==> src/rtl/expander_gate_if.sv <==
// expander_gate_if
// Groups the frame-rate signals of the expander/noise gate.
//   master : drives lrclk, in, thr, ratio, attack, releas, hold
//            and observes out, valid, gate_open, dbg_state, dbg_gain
//   slave  : the expander_gate core (mirror image of master)
// Handshake: there is no backpressure. A rising lrclk edge, seen while the
// core is idle, offers one sample. valid is a single-cycle pulse marking the
// cycle in which out takes its new value. out holds its value between pulses.
interface expander_gate_if #(
  parameter int BITSIZE = 16,
  parameter int HOLD_W  = 16
);
  logic                      lrclk;
  logic signed [BITSIZE-1:0] in;
  logic        [BITSIZE-1:0] thr;
  logic        [BITSIZE-1:0] ratio;
  logic        [BITSIZE-1:0] attack;
  logic        [BITSIZE-1:0] releas;
  logic        [HOLD_W-1:0]  hold;
  logic signed [BITSIZE-1:0] out;
  logic                      valid;
  logic                      gate_open;
  logic        [2:0]         dbg_state;
  logic        [BITSIZE-1:0] dbg_gain;

  modport master (
    output lrclk, in, thr, ratio, attack, releas, hold,
    input  out, valid, gate_open, dbg_state, dbg_gain
  );

  modport slave (
    input  lrclk, in, thr, ratio, attack, releas, hold,
    output out, valid, gate_open, dbg_state, dbg_gain
  );
endinterface

==> src/rtl/expander_gate.sv <==
// expander_gate
// Downward expander / noise gate. It attenuates the signal toward a floor
// gain while |in| is at or below thr, and passes it at unity gain above thr.
// The gain follows an attack / hold / release envelope and is stepped once per
// sample. The output multiply is a serial shift-add unit.
// Ports:
//   bclk   : clock; all logic runs on the rising edge
//   resetn : asynchronous active-low reset
//   io     : expander_gate_if.slave (sample, configuration, out/valid,
//            gate_open, and debug views of the FSM state and gain)
// Per-sample schedule, counted in bclk edges after the edge is seen:
//   edge 1     : capture the sample and |sample|, set busy
//   edge 2     : FSM/gain update, load the multiplier
//   edge 3..17 : 15 shift-add iterations; edge 17 also writes out and valid
module expander_gate #(
  parameter int BITSIZE = 16,
  parameter int HOLD_W  = 16
) (
  input  logic          bclk,
  input  logic          resetn,
  expander_gate_if.slave io
);
  localparam int SW = $clog2(BITSIZE);
  localparam int PW = 2 * BITSIZE;
  localparam logic [BITSIZE-1:0] UNITY = {1'b0, {(BITSIZE-1){1'b1}}};
  localparam logic [BITSIZE-1:0] S_MIN = {1'b1, {(BITSIZE-1){1'b0}}};

  localparam logic [2:0] ST_CLOSED  = 3'd0;
  localparam logic [2:0] ST_OPENING = 3'd1;
  localparam logic [2:0] ST_OPEN    = 3'd2;
  localparam logic [2:0] ST_HOLD    = 3'd3;
  localparam logic [2:0] ST_CLOSING = 3'd4;

  logic                      lrclk_q, lrclk_d;
  logic signed [BITSIZE-1:0] sample_q, sample_d;
  logic        [BITSIZE-1:0] mag_q, mag_d;
  logic                      busy_q, busy_d;
  logic        [SW-1:0]      step_q, step_d;
  logic        [2:0]         state_q, state_d;
  logic        [BITSIZE-1:0] gain_q, gain_d;
  logic        [HOLD_W-1:0]  cnt_q, cnt_d;
  logic signed [PW-1:0]      acc_q, acc_d;
  logic signed [PW-1:0]      mcand_q, mcand_d;
  logic        [BITSIZE-1:0] mplier_q, mplier_d;
  logic signed [BITSIZE-1:0] out_q, out_d;
  logic                      valid_q, valid_d;

  logic                      start, fsm_step, last_step, above;
  logic        [BITSIZE-1:0] mag_in, floor_v, att_base, att_gain, rel_gain;
  logic        [BITSIZE:0]   att_sum;
  logic                      att_full, rel_hit;
  logic signed [BITSIZE+1:0] rel_diff;
  logic signed [PW-1:0]      acc_sum;

  always_comb begin
    lrclk_d   = io.lrclk;
    // An edge arriving while a sample is in flight is dropped entirely.
    start     = io.lrclk & ~lrclk_q & ~busy_q;
    fsm_step  = busy_q & (step_q == '0);
    last_step = busy_q & (step_q == SW'(BITSIZE - 1));

    // |in|, with the most negative code saturating to the largest positive.
    if (io.in == $signed(S_MIN))    mag_in = UNITY;
    else if (io.in[BITSIZE-1])      mag_in = -io.in;
    else                            mag_in = io.in;

    above   = mag_q > io.thr;
    floor_v = (io.ratio > UNITY) ? UNITY : io.ratio;

    // Attack starts from the floor when leaving CLOSED, else from the live gain.
    att_base = (state_q == ST_CLOSED) ? floor_v : gain_q;
    att_sum  = {1'b0, att_base} + {1'b0, io.attack};
    att_full = att_sum >= {1'b0, UNITY};
    att_gain = att_full ? UNITY : att_sum[BITSIZE-1:0];

    // Release is evaluated two bits wider so the subtraction cannot wrap.
    rel_diff = $signed({2'b00, gain_q}) - $signed({2'b00, io.releas});
    rel_hit  = rel_diff <= $signed({2'b00, floor_v});
    rel_gain = rel_hit ? floor_v : rel_diff[BITSIZE-1:0];

    state_d = state_q;
    gain_d  = gain_q;
    cnt_d   = cnt_q;
    if (fsm_step) begin
      case (state_q)
        ST_CLOSED: begin
          if (above) begin
            gain_d  = att_gain;
            state_d = att_full ? ST_OPEN : ST_OPENING;
          end else begin
            gain_d  = floor_v;
          end
        end
        ST_OPENING: begin
          if (above) begin
            gain_d  = att_gain;
            state_d = att_full ? ST_OPEN : ST_OPENING;
          end else begin
            state_d = ST_HOLD;
            cnt_d   = io.hold;
          end
        end
        ST_OPEN: begin
          if (!above) begin
            state_d = ST_HOLD;
            cnt_d   = io.hold;
          end
        end
        ST_HOLD: begin
          if (above) begin
            gain_d  = att_gain;
            state_d = att_full ? ST_OPEN : ST_OPENING;
          end else if (cnt_q == '0) begin
            gain_d  = rel_gain;
            state_d = rel_hit ? ST_CLOSED : ST_CLOSING;
          end else begin
            cnt_d   = cnt_q - 1'b1;
          end
        end
        ST_CLOSING: begin
          if (above) begin
            gain_d  = att_gain;
            state_d = att_full ? ST_OPEN : ST_OPENING;
          end else begin
            gain_d  = rel_gain;
            state_d = rel_hit ? ST_CLOSED : ST_CLOSING;
          end
        end
        default: state_d = ST_CLOSED;
      endcase
    end

    // Serial multiply: the multiplicand shifts left, the gain shifts right,
    // one partial product per cycle.
    acc_sum  = acc_q + (mplier_q[0] ? mcand_q : '0);
    sample_d = sample_q;
    mag_d    = mag_q;
    busy_d   = busy_q;
    step_d   = step_q;
    acc_d    = acc_q;
    mcand_d  = mcand_q;
    mplier_d = mplier_q;
    out_d    = out_q;
    valid_d  = 1'b0;
    if (start) begin
      sample_d = io.in;
      mag_d    = mag_in;
      busy_d   = 1'b1;
      step_d   = '0;
    end else if (fsm_step) begin
      acc_d    = '0;
      mcand_d  = {{BITSIZE{sample_q[BITSIZE-1]}}, sample_q};
      mplier_d = gain_d;
      step_d   = SW'(1);
    end else if (busy_q) begin
      acc_d    = acc_sum;
      mcand_d  = mcand_q <<< 1;
      mplier_d = mplier_q >> 1;
      step_d   = step_q + 1'b1;
      if (last_step) begin
        busy_d  = 1'b0;
        valid_d = 1'b1;
        // Unity gain bypasses the multiply so the sample passes bit-exact.
        out_d   = (gain_q == UNITY) ? sample_q : acc_sum[PW-2:BITSIZE-1];
      end
    end
  end

  always_ff @(posedge bclk or negedge resetn) begin
    if (!resetn) begin
      lrclk_q  <= 1'b1;
      sample_q <= '0;
      mag_q    <= '0;
      busy_q   <= 1'b0;
      step_q   <= '0;
      state_q  <= ST_CLOSED;
      gain_q   <= '0;
      cnt_q    <= '0;
      acc_q    <= '0;
      mcand_q  <= '0;
      mplier_q <= '0;
      out_q    <= '0;
      valid_q  <= 1'b0;
    end else begin
      lrclk_q  <= lrclk_d;
      sample_q <= sample_d;
      mag_q    <= mag_d;
      busy_q   <= busy_d;
      step_q   <= step_d;
      state_q  <= state_d;
      gain_q   <= gain_d;
      cnt_q    <= cnt_d;
      acc_q    <= acc_d;
      mcand_q  <= mcand_d;
      mplier_q <= mplier_d;
      out_q    <= out_d;
      valid_q  <= valid_d;
    end
  end

  assign io.out       = out_q;
  assign io.valid     = valid_q;
  assign io.gate_open = (state_q == ST_OPENING) || (state_q == ST_OPEN) ||
                        (state_q == ST_HOLD);
  assign io.dbg_state = state_q;
  assign io.dbg_gain  = gain_q;
endmodule

==> src/flat_wrapper.sv <==
// flat-port wrapper written by rule: the top's interface ports become plain ports
module expander_gate_flat 
#(
  parameter int BITSIZE = 16,
  parameter int HOLD_W  = 16
)
  (bclk, resetn, io_lrclk, io_in, io_thr, io_ratio, io_attack, io_releas, io_hold, io_out, io_valid, io_gate_open, io_dbg_state, io_dbg_gain);
  expander_gate_if #(.BITSIZE(BITSIZE), .HOLD_W(HOLD_W)) io_i ();
  input  logic bclk;
  input  logic resetn;
  input wire logic [$bits(io_i.lrclk)-1:0] io_lrclk;
  input wire logic [$bits(io_i.in)-1:0] io_in;
  input wire logic [$bits(io_i.thr)-1:0] io_thr;
  input wire logic [$bits(io_i.ratio)-1:0] io_ratio;
  input wire logic [$bits(io_i.attack)-1:0] io_attack;
  input wire logic [$bits(io_i.releas)-1:0] io_releas;
  input wire logic [$bits(io_i.hold)-1:0] io_hold;
  output wire logic [$bits(io_i.out)-1:0] io_out;
  output wire logic [$bits(io_i.valid)-1:0] io_valid;
  output wire logic [$bits(io_i.gate_open)-1:0] io_gate_open;
  output wire logic [$bits(io_i.dbg_state)-1:0] io_dbg_state;
  output wire logic [$bits(io_i.dbg_gain)-1:0] io_dbg_gain;
  assign io_i.lrclk = io_lrclk;
  assign io_i.in = io_in;
  assign io_i.thr = io_thr;
  assign io_i.ratio = io_ratio;
  assign io_i.attack = io_attack;
  assign io_i.releas = io_releas;
  assign io_i.hold = io_hold;
  assign io_out = io_i.out;
  assign io_valid = io_i.valid;
  assign io_gate_open = io_i.gate_open;
  assign io_dbg_state = io_i.dbg_state;
  assign io_dbg_gain = io_i.dbg_gain;
  expander_gate #(.BITSIZE(BITSIZE), .HOLD_W(HOLD_W)) u_core (.bclk(bclk), .resetn(resetn), .io(io_i));
endmodule
==> config.mk <==
export PLATFORM = asap7
export DESIGN_NAME = expander_gate_flat
export DESIGN_NICKNAME = d
export VERILOG_FILES = /design/src/rtl/expander_gate_if.sv /design/src/rtl/expander_gate.sv /design/src/flat_wrapper.sv
export SDC_FILE = /design/constraint.sdc
export NUM_CORES = 1
export LEC_CHECK = 0
export ABC_CLOCK_PERIOD_IN_PS = 1120
export BUFFER_PORTS_ARGS = -buffer_cell BUFx2_ASAP7_75t_R
export CORE_ASPECT_RATIO = 0.9
export CORE_UTILIZATION = 67
export CORNER = TC
export CTS_CLUSTER_DIAMETER = 8
export CTS_CLUSTER_SIZE = 40
export DETAILED_ROUTE_END_ITERATION = 7
export PLACE_DENSITY = 0.91
export SYNTH_ARGS = -nofsm -noshare
export SYNTH_HDL_FRONTEND = slang
export SYNTH_SLANG_ARGS = --single-unit
==> constraint.sdc <==
# times in ps, capacitances in fF
create_clock -name bclk -period 1120 [get_ports bclk]
set_input_delay 112 -clock bclk [delete_from_list [all_inputs] [get_ports bclk]]
set_output_delay 112 -clock bclk [all_outputs]
set_load 3 [all_outputs]
==> results of run 1 <==
-- power groups by stage --
| stage | combinational [mW] | sequential, mW | clock [mW] |
|---|---|---|---|
| floorplan | 1.01 | 0.378 | 0 |
| finish | 1.11 | 0.428 | 0.152 |
| global route | 1.15 | 0.433 | 0.157 |
| CTS | 1.10 | 0.424 | 0.151 |
| detailed placement | 1.09 | 0.428 | 0 |
| global placement | 1.08 | 0.425 | 0 |
-- worst max-delay path by stage --
| stage | start | endpoint | cells past startpoint |
|---|---|---|---|
| 2_1_floorplan | u_core.mplier_q[0]$_DFFE_PN0P_ | u_core.io.out[15]$_DFFE_PN0P_ | 20 |
| 3_3_place_gp | u_core.io.dbg_state[2]$_DFFE_PN0P_ | u_core.io.dbg_state[1]$_DFFE_PN0P_ | 15 |
| 3_5_place_dp | u_core.io.dbg_state[2]$_DFFE_PN0P_ | u_core.io.dbg_state[1]$_DFFE_PN0P_ | 15 |
| 4_1_cts | u_core.io.dbg_state[2]$_DFFE_PN0P_ | u_core.io.dbg_state[0]$_DFFE_PN0P_ | 15 |
| 5_1_grt | u_core.io.dbg_state[2]$_DFFE_PN0P_ | u_core.io.dbg_state[0]$_DFFE_PN0P_ | 15 |
| 6_report | u_core.io.dbg_state[2]$_DFFE_PN0P_ | u_core.io.dbg_state[0]$_DFFE_PN0P_ | 15 |
-- sequential cells by signal, summed over array words and instances (netlist names) --
| register | flops |
|---|---|
| u_core.acc_q | 31 |
| u_core.busy_q | 1 |
| u_core.cnt_q | 16 |
| u_core.io.dbg_gain | 16 |
| u_core.io.dbg_state | 3 |
| u_core.io.out | 16 |
| u_core.io.valid | 1 |
| u_core.lrclk_q | 1 |
| u_core.mag_q | 15 |
| u_core.mcand_q | 31 |
| u_core.mplier_q | 16 |
| u_core.sample_q | 16 |
| u_core.step_q | 4 |
-- logic make-up after synthesis --
| family | Yosys count | share of synthesized area (%) |
|---|---|---|
| other | 1 | 0.01876 |
| DFF | 167 | 27.15 |
| AOI/OAI and AO/OA | 599 | 30.93 |
| buffers and inverters | 265 | 6.365 |
| and+or+nand+nor | 582 | 22.96 |
| adders and majority gates | 57 | 3.364 |
| xor gates and xnor gates | 134 | 9.216 |
-- layout make-up --
| class | count | area share (%) |
|---|---|---|
| Tap cell | 130 | 1.493 |
| Timing Repair Buffer | 145 | 4.233 |
| Clock inverter | 15 | 1.218 |
| Sequential cell | 167 | 24.94 |
| Clock buffer | 17 | 1.327 |
| Tie cell | 167 | 2.878 |
| Inverter | 165 | 2.849 |
| Multi-Input combinational cell | 1372 | 61.06 |
-- routing by layer --
metal  wire length (um)  track usage, %  share of wire (%)  vias up
M1                    -               -                  -     6747
M2                 1718           34.87                 32    10070
M3                 2702           31.14                 50     1708
M4                  814           3.842                 15      164
M5                  131           2.517                2.4        0
M6                    0               0                  0        0
M7                    0               0                  0        -
-- worst max-delay path, stage by stage, from the launching register on --
cell and delay (ps):
DFFASRHQNx1 133, NAND3x1 37, BUFx3 55, AND2x2 38, NOR2x1 19, FAx1 40
OR5x1 32, AO31x2 24, AO32x1 34, OAI21x1 17, AO21x1 28, OR5x1 50
NAND3x1 61, OA31x2 59, AO32x1 27, AO221x1 28
-- cells in the final DEF, fill, tap and decap left out, types with 25 or more instances in the layout --
cell type / netlist / routed
AND2x2: 113 / 113
AND3x1: 60 / 60
AO21x1: 167 / 167
AO221x1: 31 / 31
AO22x1: 27 / 27
AO32x1: 25 / 25
AOI21x1: 41 / 41
AOI22x1: 25 / 25
BUFx2: 89 / 134
DFFASRHQNx1: 167 / 167
INVx1: 165 / 164
MAJx2: 52 / 52
NAND2x1: 89 / 89
NOR2x1: 63 / 63
OA211x2: 60 / 60
OA21x2: 89 / 89
OAI21x1: 41 / 41
OR2x2: 78 / 78
OR3x1: 96 / 96
TIEHIx1: 1 / 167
XNOR2x2: 101 / 101
XOR2x2: 33 / 33
==> flow_summary_export.csv, run 1 <==
group,metric,value,unit
run_status,outcome,"finished clean",
clock_network,cts_repair_resize_count,0,
layout,finalNetCount,2139,
power_and_ir_drop,power_report.internal_total,917.7,uW
logic_synthesis,seq_area_frac_synth,27.15,%
sta,finalMaxSlewViolations,0,
layout,finish.instance_area,253.8,um2
clock_network,clk_pin_slew,18,ps
clock_network,cts-root-to-sink-buffers,2,
critical_path,startpoint_kind_of_the_worst_setup_timing_path,"flop",
sta,clock_skew,8.885,ps
critical_path,worst_path_required_time,1191,ps
detailed_routing,wl_per_cell,2.464,um
layout,area_taken_by_multi_input_logic_gates,155.0,um2
detailed_routing,drcViolationCount,0,
grt,grt_pass1_vias,16570,
critical_path,worst-endpoint-arrival,785,ps
logic_synthesis,number_of_library_cell_types_mapped_by_synthesis,46,
layout,layout.cells.non_filler,2178,
detailed_routing,ant_nets,0,
critical_path,r2r-end,"u_core.io.dbg_state[0]$_DFFE_PN0P_",
power_and_ir_drop,power_density_over_the_cells,6655,nW/um2
sta,setup_viol_count_final,0,
sta,final_min_period_over_clock_period,63.74,%
layout,layout.area.seq,63.31,um2
sta,fmaxAchievable,1.401,GHz
place,port_buffers,135,
sta,worst_slew_pin_tran,242.2,ps
detailed_routing,route.vias.total,18690,
sta,hold_ws,28.78,ps
sta,final_hold_viol_count,0,
power_and_ir_drop,clockPowerShare,9.0,%
layout,synthToLayoutAreaGrowth,8.853,%
detailed_routing,routed_via_density,8.579,
clock_network,htreeDepth,4,
critical_path,worstPathMaxFanout,31,
die,dieWidth,21.67,um
sta,min_period,713.9,ps
logic_synthesis,commonest_cells_in_the_netlist,"167 x AO21x1, 167 x DFFASRHQNx1, 165 x INVx1",
logic_synthesis,synth.yosys.warnings,1,
logic_synthesis,ys_dominant_reg_cell,"DFFASRHQNx1",
critical_path,worstReg2RegStart,"u_core.io.dbg_state[2]$_DFFE_PN0P_",
sta,setup_slack,406.1,ps
clock_network,ctsRootBufferMaster,"BUFx4",
die,initial_utilization,67.79,%
sta,rsz_0062_raised_after_global_routing,"no",
sta,accumulated_negative_setup_slack,0,ps
grt,tot_gr_track_use,14.89,%
detailed_routing,first_iter_violations,597,
critical_path,setup.worst_path.class,"reg -> reg",
place,dpl_worst_slack,420.0,ps
detailed_routing,totalWireLength,5.366,mm
power_and_ir_drop,switching_share,45.67,%
place,detailed_place.area,247.4,um2
die,io_pins,136,
worst_hold_path,holdCritPathClass,"in -> reg",
layout,filler_cell_count,1657,
logic_synthesis,synthTopCellsByArea,"DFFASRHQNx1 27%, XNOR2x2 6.9%, AO21x1 6.3%, AND2x2 4.2%, OA21x2 3.9%",
detailed_routing,detailedRoute.firstPassIterationCount,6,
power_and_ir_drop,vdd.ir_drop.worst,2.284,mV
logic_synthesis,asyncSetResetFlopFracSynth,100.0,%
worst_hold_path,worstHoldPathCells,1,
layout,drive_above_1_share,37.11,%
clock_network,cts.hold.buffers_added,0,
worst_hold_path,holdCritStartpoint,"io_lrclk",
place,post-dp-hpwl,4.097,mm
logic_synthesis,synth_largest_area_cell,"DFFASRHQNx1",
logic_synthesis,post_synth_instance_area,233.2,um2
power_and_ir_drop,p_total,1.689,mW
flow_run,max_cap_viol_count,0,
grt,globalRouteOverflowTotal,0,
logic_synthesis,yosys_register_bits,167,
logic_synthesis,avgSynthCellArea,0.1292,um2
layout,antenna-diode-count,0,
grt,largest_net_degree_at_the_start_of_global_routing,72,
logic_synthesis,yosysTopAreaCellShare,27.15,%
clock_network,post-cts-setup-buffers,0,
worst_hold_path,hold-path-endpoint,"u_core.lrclk_q$_DFF_PN1_",
power_and_ir_drop,switchingPower,771.4,uW
die,dieArea,426.8,um2
die,floorplan.die.height,19.70,um
power_and_ir_drop,pwr-share-seq,25.3,%
clock_network,number_of_sinks_on_the_clock_net,167,
place,gp_routability_congestion,0.6489,
power_and_ir_drop,combinational_fraction_of_design_power,65.7,%
grt,grt_pass1_wl,8.368,mm
clock_network,clock_latency,91,ps
clock_network,cts_tree,"done",
die,floorplan.core_area,344.0,um2
critical_path,worst_reg_to_reg_path_cell_count,15,
critical_path,worst-r2r-setup-slack,406,ps
clock_network,numCtsBuffers,17,
place,place_inst,2146,
power_and_ir_drop,total_leakage_power,180.1,nW
logic_synthesis,netlist_instances,1805,
critical_path,critPathCaptureType,"flop",
sta,slew-limit-headroom,24.32,%
die,num_rows,65,
layout,post-route-util,73.79,%
(Power assumes the default switching activity.)
==> inputs of run 2 (changes only) <==
--- a/config.mk
+++ b/config.mk
@@ -5,15 +5,15 @@
 export SDC_FILE = /design/constraint.sdc
 export NUM_CORES = 1
 export LEC_CHECK = 0
-export ABC_CLOCK_PERIOD_IN_PS = 1120
+export ABC_CLOCK_PERIOD_IN_PS = 585
 export BUFFER_PORTS_ARGS = -buffer_cell BUFx2_ASAP7_75t_R
 export CORE_ASPECT_RATIO = 0.9
-export CORE_UTILIZATION = 67
+export CORE_UTILIZATION = 56
 export CORNER = TC
 export CTS_CLUSTER_DIAMETER = 8
 export CTS_CLUSTER_SIZE = 40
 export DETAILED_ROUTE_END_ITERATION = 7
-export PLACE_DENSITY = 0.91
+export PLACE_DENSITY = 0.82
 export SYNTH_ARGS = -nofsm -noshare
 export SYNTH_HDL_FRONTEND = slang
 export SYNTH_SLANG_ARGS = --single-unit
==> constraint.sdc (replaced) <==
# times in ps, capacitances in fF
create_clock -name bclk -period 585 [get_ports bclk]
set_input_delay 58.5 -clock bclk [delete_from_list [all_inputs] [get_ports bclk]]
set_output_delay 58.5 -clock bclk [all_outputs]
set_load 3 [all_outputs]
==> run 2 against run 1 <==
Count of clock-buffer cells in the layout grew 3; highest routed layer unchanged; largest power group unchanged; via count grew 1.7%; routed wire length grew 7.1%; clock power grew to 2.5 times the previous value; combinational power grew 100%.
==> flow_summary_export.csv, run 2 (synthesized netlist as in run 1, its figures left out) <==
group,metric,value,unit
clock_network,numCtsBuffers,17,
detailed_routing,wl_per_cell,2.538,um
detailed_routing,routed_via_density,8.392,
grt,grt_pass1_wl,8.808,mm
power_and_ir_drop,combinational_fraction_of_design_power,66.2,%
sta,slew-limit-headroom,20.64,%
sta,final_hold_viol_count,0,
power_and_ir_drop,power_report.internal_total,1.904,mW
critical_path,startpoint_kind_of_the_worst_setup_timing_path,"flop",
worst_hold_path,holdCritPathClass,"in -> reg",
power_and_ir_drop,clockPowerShare,11.3,%
detailed_routing,totalWireLength,5.746,mm
clock_network,number_of_sinks_on_the_clock_net,167,
sta,final_min_period_over_clock_period,99.28,%
critical_path,r2r-end,"u_core.io.out[15]$_DFFE_PN0P_",
layout,drive_above_1_share,39.59,%
detailed_routing,route.vias.total,19000,
clock_network,clock_latency,85,ps
detailed_routing,detailedRoute.firstPassIterationCount,4,
critical_path,cpMaxStageDelayCell,"DFFASRHQNx1",
place,port_buffers,135,
critical_path,worst-endpoint-arrival,640,ps
critical_path,crit_family,"compound AO/OA/AOI/OAI gates",
critical_path,critPathMostFrequentCell,"OA21x2",
layout,reg.largest.list,"u_core.acc_q x31, u_core.mcand_q x31",
power_and_ir_drop,total_leakage_power,194.6,nW
place,gp_routability_congestion,0.6256,
die,num_rows,71,
clock_network,cts_tree,"done",
detailed_routing,first_iter_violations,581,
critical_path,setup.worst_path.class,"reg -> reg",
critical_path,path_cells,"OR3x1 -> OA21x2 -> OA33x2 -> AO21x1 -> OA21x2 -> INVx2 -> FAx1 -> OR2x2 -> MAJx2 -> OAI22x1 -> AO21x1 -> AO21x2 -> OA21x2 -> AOI21x1 -> OA211x2 -> AO221x1 -> AND4x2 -> NAND2x1 -> AND3x1",
die,dieArea,502.2,um2
power_and_ir_drop,vdd.ir_drop.worst,5.783,mV
sta,accumulated_negative_setup_slack,0,ps
sta,worst_slew_pin_tran,254.0,ps
critical_path,critPathBufInv,1,
worst_hold_path,worstHoldPathCells,2,
grt,largest_net_degree_at_the_start_of_global_routing,92,
place,post-dp-hpwl,4.484,mm
critical_path,worst-path-stages,19,
critical_path,worst_path_required_time,644,ps
critical_path,critPathCaptureType,"flop",
die,io_pins,136,
clock_network,cts-root-to-sink-buffers,2,
critical_path,worst-r2r-setup-slack,4,ps
die,dieWidth,23.51,um
layout,finalNetCount,2213,
die,floorplan.die.height,21.36,um
power_and_ir_drop,pwr-share-seq,22.5,%
layout,layout.cells.most_common_list,"167 x DFFASRHQNx1, 167 x TIEHIx1, 165 x AO21x1",
die,floorplan.core_area,411.0,um2
clock_network,ctsRootBufferMaster,"BUFx8",
critical_path,cp-startpoint,"u_core.acc_q[0]$_DFFE_PN0P_",
critical_path,worst_reg_to_reg_path_cell_count,19,
power_and_ir_drop,power_density_over_the_cells,13000,nW/um2
layout,finish.instance_area,262.6,um2
flow_run,max_cap_viol_count,0,
detailed_routing,drcViolationCount,0,
sta,finalMaxSlewViolations,0,
sta,min_period,580.8,ps
run_status,outcome,"finished clean",
power_and_ir_drop,switching_share,44.22,%
critical_path,timing.critical_path.slowest_cell_delay,67,ps
sta,clock_skew,10.87,ps
sta,rsz_0062_raised_after_global_routing,"yes",
layout,filler_cell_count,2064,
grt,grt_pass1_vias,16970,
clock_network,htreeDepth,4,
place,detailed_place.area,252.7,um2
sta,fmaxAchievable,1.722,GHz
layout,antenna-diode-count,0,
detailed_routing,ant_nets,0,
sta,setup_viol_count_final,0,
grt,tot_gr_track_use,13.54,%
critical_path,worstReg2RegStart,"u_core.acc_q[0]$_DFFE_PN0P_",
die,initial_utilization,56.74,%
worst_hold_path,hold-path-endpoint,"u_core.sample_q[0]$_DFFE_PN0P_",
critical_path,worstPathMaxFanout,4,
worst_hold_path,holdCritStartpoint,"io_in[0]",
clock_network,clk_pin_slew,14,ps
power_and_ir_drop,p_total,3.414,mW
layout,synthToLayoutAreaGrowth,12.60,%
power_and_ir_drop,switchingPower,1.510,mW
grt,globalRouteOverflowTotal,0,
run 2: cell count changes in the layout (fill, tap and decap cells not counted), sizes merged:
cell	before	now
INV	173	172
CKINVDC	7	5
BUF	162	239
run 2: power groups by stage:
stage | logic (mW) | clock network, mW | registers [mW]
2_1_floorplan | 1.95 | 0 | 0.725
3_3_place_gp | 2.18 | 0 | 0.768
3_5_place_dp | 2.22 | 0 | 0.771
4_1_cts | 2.23 | 0.388 | 0.766
5_1_grt | 2.34 | 0.399 | 0.780
6_report | 2.26 | 0.386 | 0.769
run 2: area by class of cell:
cell class              instances  area [um2]  share of cell area (%)
inverters                     165       7.275                   2.771
well taps                     142       4.141                   1.577
multi-input cells            1372       155.0                   59.05
clock buffers                  20       5.861                   2.232
tie cells                     167       7.305                   2.782
repair buffers                219       17.39                   6.624
flip-flops and latches        167       63.31                   24.11
clock inverters                12       2.260                  0.8606
run 2: worst max-delay path by stage:
stage	slack, ps	endpoint
final	4	u_core.io.out[15]$_DFFE_PN0P_
after global routing	-5	u_core.io.out[15]$_DFFE_PN0P_
after CTS	0.5	u_core.io.out[15]$_DFFE_PN0P_
after detailed placement	3	u_core.io.dbg_state[1]$_DFFE_PN0P_
after global placement	13	u_core.io.dbg_state[1]$_DFFE_PN0P_
after floorplan	-4	u_core.io.out[15]$_DFFE_PN0P_
run 2: through the flow:
stage	std cells	hold WS, ps	util (%)	setup WS, ps
after CTS	2257	0.3418	63.71	0.4943
after global placement	2211	56.29	61.48	13.18
after floorplan	1971	31.83	-	-4.497
final	2264	6.403	63.89	4.184
after global routing	2264	2.765	63.89	-5.406
after detailed placement	2211	55.78	61.48	3.059
run 2: timing repair:
| item | CTS | global route |
|---|---|---|
| setup buffers | 3 | 7 |
| gates resized for setup | 0 | 6 |
| pin swaps | 1 | 20 |
| hold buffers | 11 | 0 |
| endpoints found under the setup margin | 1 | 4 |
| endpoints found under the hold margin | 10 | 0 |
run 2: layer usage:
layer / GRT usage [%] / up-vias / wire length, um
M4: 3.003 / 190 / 784
M6: 0 / 0 / 0
M3: 28.15 / 1580 / 2887
M2: 31.39 / 10340 / 1894
M5: 3.324 / 0 / 180
M7: 0 / - / 0
M1: - / 6895 / -
==> inputs of run 3 (changes only) <==
--- a/config.mk
+++ b/config.mk
@@ -5,15 +5,15 @@
 export SDC_FILE = /design/constraint.sdc
 export NUM_CORES = 1
 export LEC_CHECK = 0
-export ABC_CLOCK_PERIOD_IN_PS = 585
+export ABC_CLOCK_PERIOD_IN_PS = 660
 export BUFFER_PORTS_ARGS = -buffer_cell BUFx2_ASAP7_75t_R
 export CORE_ASPECT_RATIO = 0.9
-export CORE_UTILIZATION = 56
+export CORE_UTILIZATION = 62
 export CORNER = TC
 export CTS_CLUSTER_DIAMETER = 8
 export CTS_CLUSTER_SIZE = 40
 export DETAILED_ROUTE_END_ITERATION = 7
-export PLACE_DENSITY = 0.82
+export PLACE_DENSITY = 0.86
 export SYNTH_ARGS = -nofsm -noshare
 export SYNTH_HDL_FRONTEND = slang
 export SYNTH_SLANG_ARGS = --single-unit
==> constraint.sdc (replaced) <==
# times in ps, capacitances in fF
create_clock -name bclk -period 660 [get_ports bclk]
set_input_delay 66 -clock bclk [delete_from_list [all_inputs] [get_ports bclk]]
set_output_delay 66 -clock bclk [all_outputs]
set_load 3 [all_outputs]
==> run 3 against run 2 <==
Setup slack improved by 16 ps; first-iteration DRC count down 2.4%; critical path depth is the same; flip-flop and latch count did not move; core utilization is 5.8 points higher; routed wire length fell by 4.3%; non-clock buffer count down 32; clock power down 30%; cell area decreased by 2.0%.
==> flow_summary_export.csv, run 3 (synthesized netlist as in run 1, its figures left out) <==
group,metric,value,unit
run_status,outcome,"finished clean",
critical_path,worst-r2r-setup-slack,20,ps
grt,globalRouteOverflowTotal,0,
critical_path,worst_path_required_time,728,ps
place,gp_routability_congestion,0.6323,
layout,drive_above_1_share,38.37,%
detailed_routing,wl_m3,2.813,mm
detailed_routing,route.m4.wl,713,um
place,post-dp-hpwl,4.248,mm
grt,largest_net_degree_at_the_start_of_global_routing,76,
grt,grt_pass1_wl,8.521,mm
layout,reg.largest.list,"u_core.acc_q x31, u_core.mcand_q x31",
die,floorplan.die.height,20.40,um
detailed_routing,route.layer.m2.wl,1.729,mm
power_and_ir_drop,clockPowerShare,9.3,%
grt,tot_gr_track_use,14.31,%
detailed_routing,totalWireLength,5.501,mm
detailed_routing,first_iter_violations,567,
die,initial_utilization,63.15,%
power_and_ir_drop,pwr-share-seq,23.5,%
clock_network,clock_latency,90,ps
die,dieWidth,22.44,um
clock_network,htreeDepth,4,
detailed_routing,route.vias.total,18730,
power_and_ir_drop,power_density_over_the_cells,11310,nW/um2
grt,grt_pass1_vias,16840,
layout,layout.cells.most_common_list,"167 x AO21x1, 167 x DFFASRHQNx1, 167 x TIEHIx1",
sta,setup_viol_count_final,0,
clock_network,clk_pin_slew,17,ps
power_and_ir_drop,power_report.internal_total,1.599,mW
sta,worst_slew_pin_tran,218.7,ps
detailed_routing,wl_per_cell,2.473,um
sta,slew-limit-headroom,31.67,%
sta,clock_skew,9.830,ps
die,dieArea,457.8,um2
detailed_routing,drcViolationCount,0,
worst_hold_path,holdCritPathClass,"in -> async",
sta,fmaxAchievable,1.563,GHz
critical_path,setup.worst_path.class,"reg -> reg",
critical_path,worstReg2RegStart,"u_core.mcand_q[0]$_DFFE_PN0P_",
detailed_routing,ant_nets,0,
clock_network,cts_tree,"done",
detailed_routing,detailedRoute.firstPassIterationCount,5,
sta,final_hold_viol_count,0,
critical_path,worst_reg_to_reg_path_cell_count,19,
sta,setup_slack,20.08,ps
sta,final_min_period_over_clock_period,96.96,%
sta,min_period,639.9,ps
sta,accumulated_negative_setup_slack,0,ps
critical_path,critPathCaptureType,"flop",
critical_path,worstPathMaxFanout,5,
layout,antenna-diode-count,0,
place,port_buffers,135,
critical_path,crit_path_end,"u_core.io.out[15]$_DFFE_PN0P_",
clock_network,ctsRootBufferMaster,"BUFx4",
sta,rsz_0062_raised_after_global_routing,"no",
critical_path,cp-startpoint,"u_core.mcand_q[0]$_DFFE_PN0P_",
power_and_ir_drop,vdd.ir_drop.worst,4.069,mV
power_and_ir_drop,total_leakage_power,185.6,nW
die,io_pins,136,
clock_network,cts_repair_resize_count,0,
die,floorplan.core_area,369.3,um2
clock_network,number_of_sinks_on_the_clock_net,167,
critical_path,r2r-end,"u_core.io.out[15]$_DFFE_PN0P_",
clock_network,numCtsBuffers,17,
critical_path,worst-endpoint-arrival,708,ps
power_and_ir_drop,combinational_fraction_of_design_power,67.1,%
sta,finalMaxSlewViolations,0,
critical_path,startpoint_kind_of_the_worst_setup_timing_path,"flop",
place,dpl_worst_slack,24.42,ps
power_and_ir_drop,switching_share,45.06,%
power_and_ir_drop,switchingPower,1.312,mW
die,num_rows,67,
clock_network,cts-root-to-sink-buffers,2,
layout,synthToLayoutAreaGrowth,10.38,%
flow_run,max_cap_viol_count,0,
detailed_routing,routed_via_density,8.422,
layout,finalNetCount,2181,
layout,filler_cell_count,1809,
-- run 3: cell type report --
type | count | area (um2) | area share (%)
Tie cell | 167 | 7.305 | 2.838
Multi-Input combinational cell | 1372 | 155.0 | 60.22
Clock buffer | 21 | 4.155 | 1.614
Clock inverter | 11 | 2.231 | 0.8666
Tap cell | 134 | 3.907 | 1.518
Sequential cell | 167 | 63.31 | 24.59
Inverter | 165 | 7.232 | 2.809
Timing Repair Buffer | 187 | 14.27 | 5.545
-- run 3: power groups by stage --
stage	logic (mW)	registers (mW)	clock network (mW)
2_1_floorplan	1.72	0.642	0
4_1_cts	1.93	0.682	0.273
3_3_place_gp	1.90	0.685	0
3_5_place_dp	1.93	0.688	0
5_1_grt	2.02	0.695	0.283
6_report	1.95	0.685	0.271
-- run 3: timing repair --
item,in CTS,in global routing
setup buffers,0,0
hold buffers,11,3
hold endpoints to repair,10,11
-- run 3: through the flow --
step / hold WS [ps] / area (um2) / std cells / total power, mW / util [%]
after floorplan: 39.33 / 240.5 / 1971 / 2.363 / -
after global placement: 56.64 / 250.0 / 2178 / 2.585 / 67.71
after detailed placement: 57.17 / 250.0 / 2178 / 2.613 / 67.71
after CTS: 1.725 / 257.2 / 2221 / 2.888 / 69.65
after global routing: 6.309 / 257.4 / 2224 / 2.999 / 69.71
final: 6.355 / 257.4 / 2224 / 2.911 / 69.71
-- run 3: worst max-delay path, stage by stage (launching register included) --
cell	delay, ps
DFFASRHQNx1	78
OR3x1	41
OA21x2	26
OA33x2	41
AO21x1	29
OA21x2	22
INVx1	14
FAx1	31
OR2x2	35
MAJx2	28
OAI22x1	21
AO21x1	28
AO21x1	30
OA21x2	34
AOI21x1	19
OA211x2	38
AO221x1	33
AND4x1	28
NAND2x1	19
AND3x1	25
-- run 3: worst min path at each step --
stage | endpoint | slack [ps]
detailed placement | u_core.cnt_q[14]$_DFFE_PN0P_ | 57
global route | u_core.mag_q[7]$_DFFE_PN0P_ | 6
finish | u_core.mag_q[7]$_DFFE_PN0P_ | 6
CTS | u_core.sample_q[0]$_DFFE_PN0P_ | 2
floorplan | u_core.lrclk_q$_DFF_PN1_ | 39
global placement | u_core.mplier_q[15]$_DFFE_PN0P_ | 57
-- run 3: layer usage --
metal	GRT usage, %	vias to the layer above
M7	0	-
M5	4.316	6
M1	-	6831
M6	0	0
M2	32.04	10100
M4	3.152	213
M3	30.24	1582
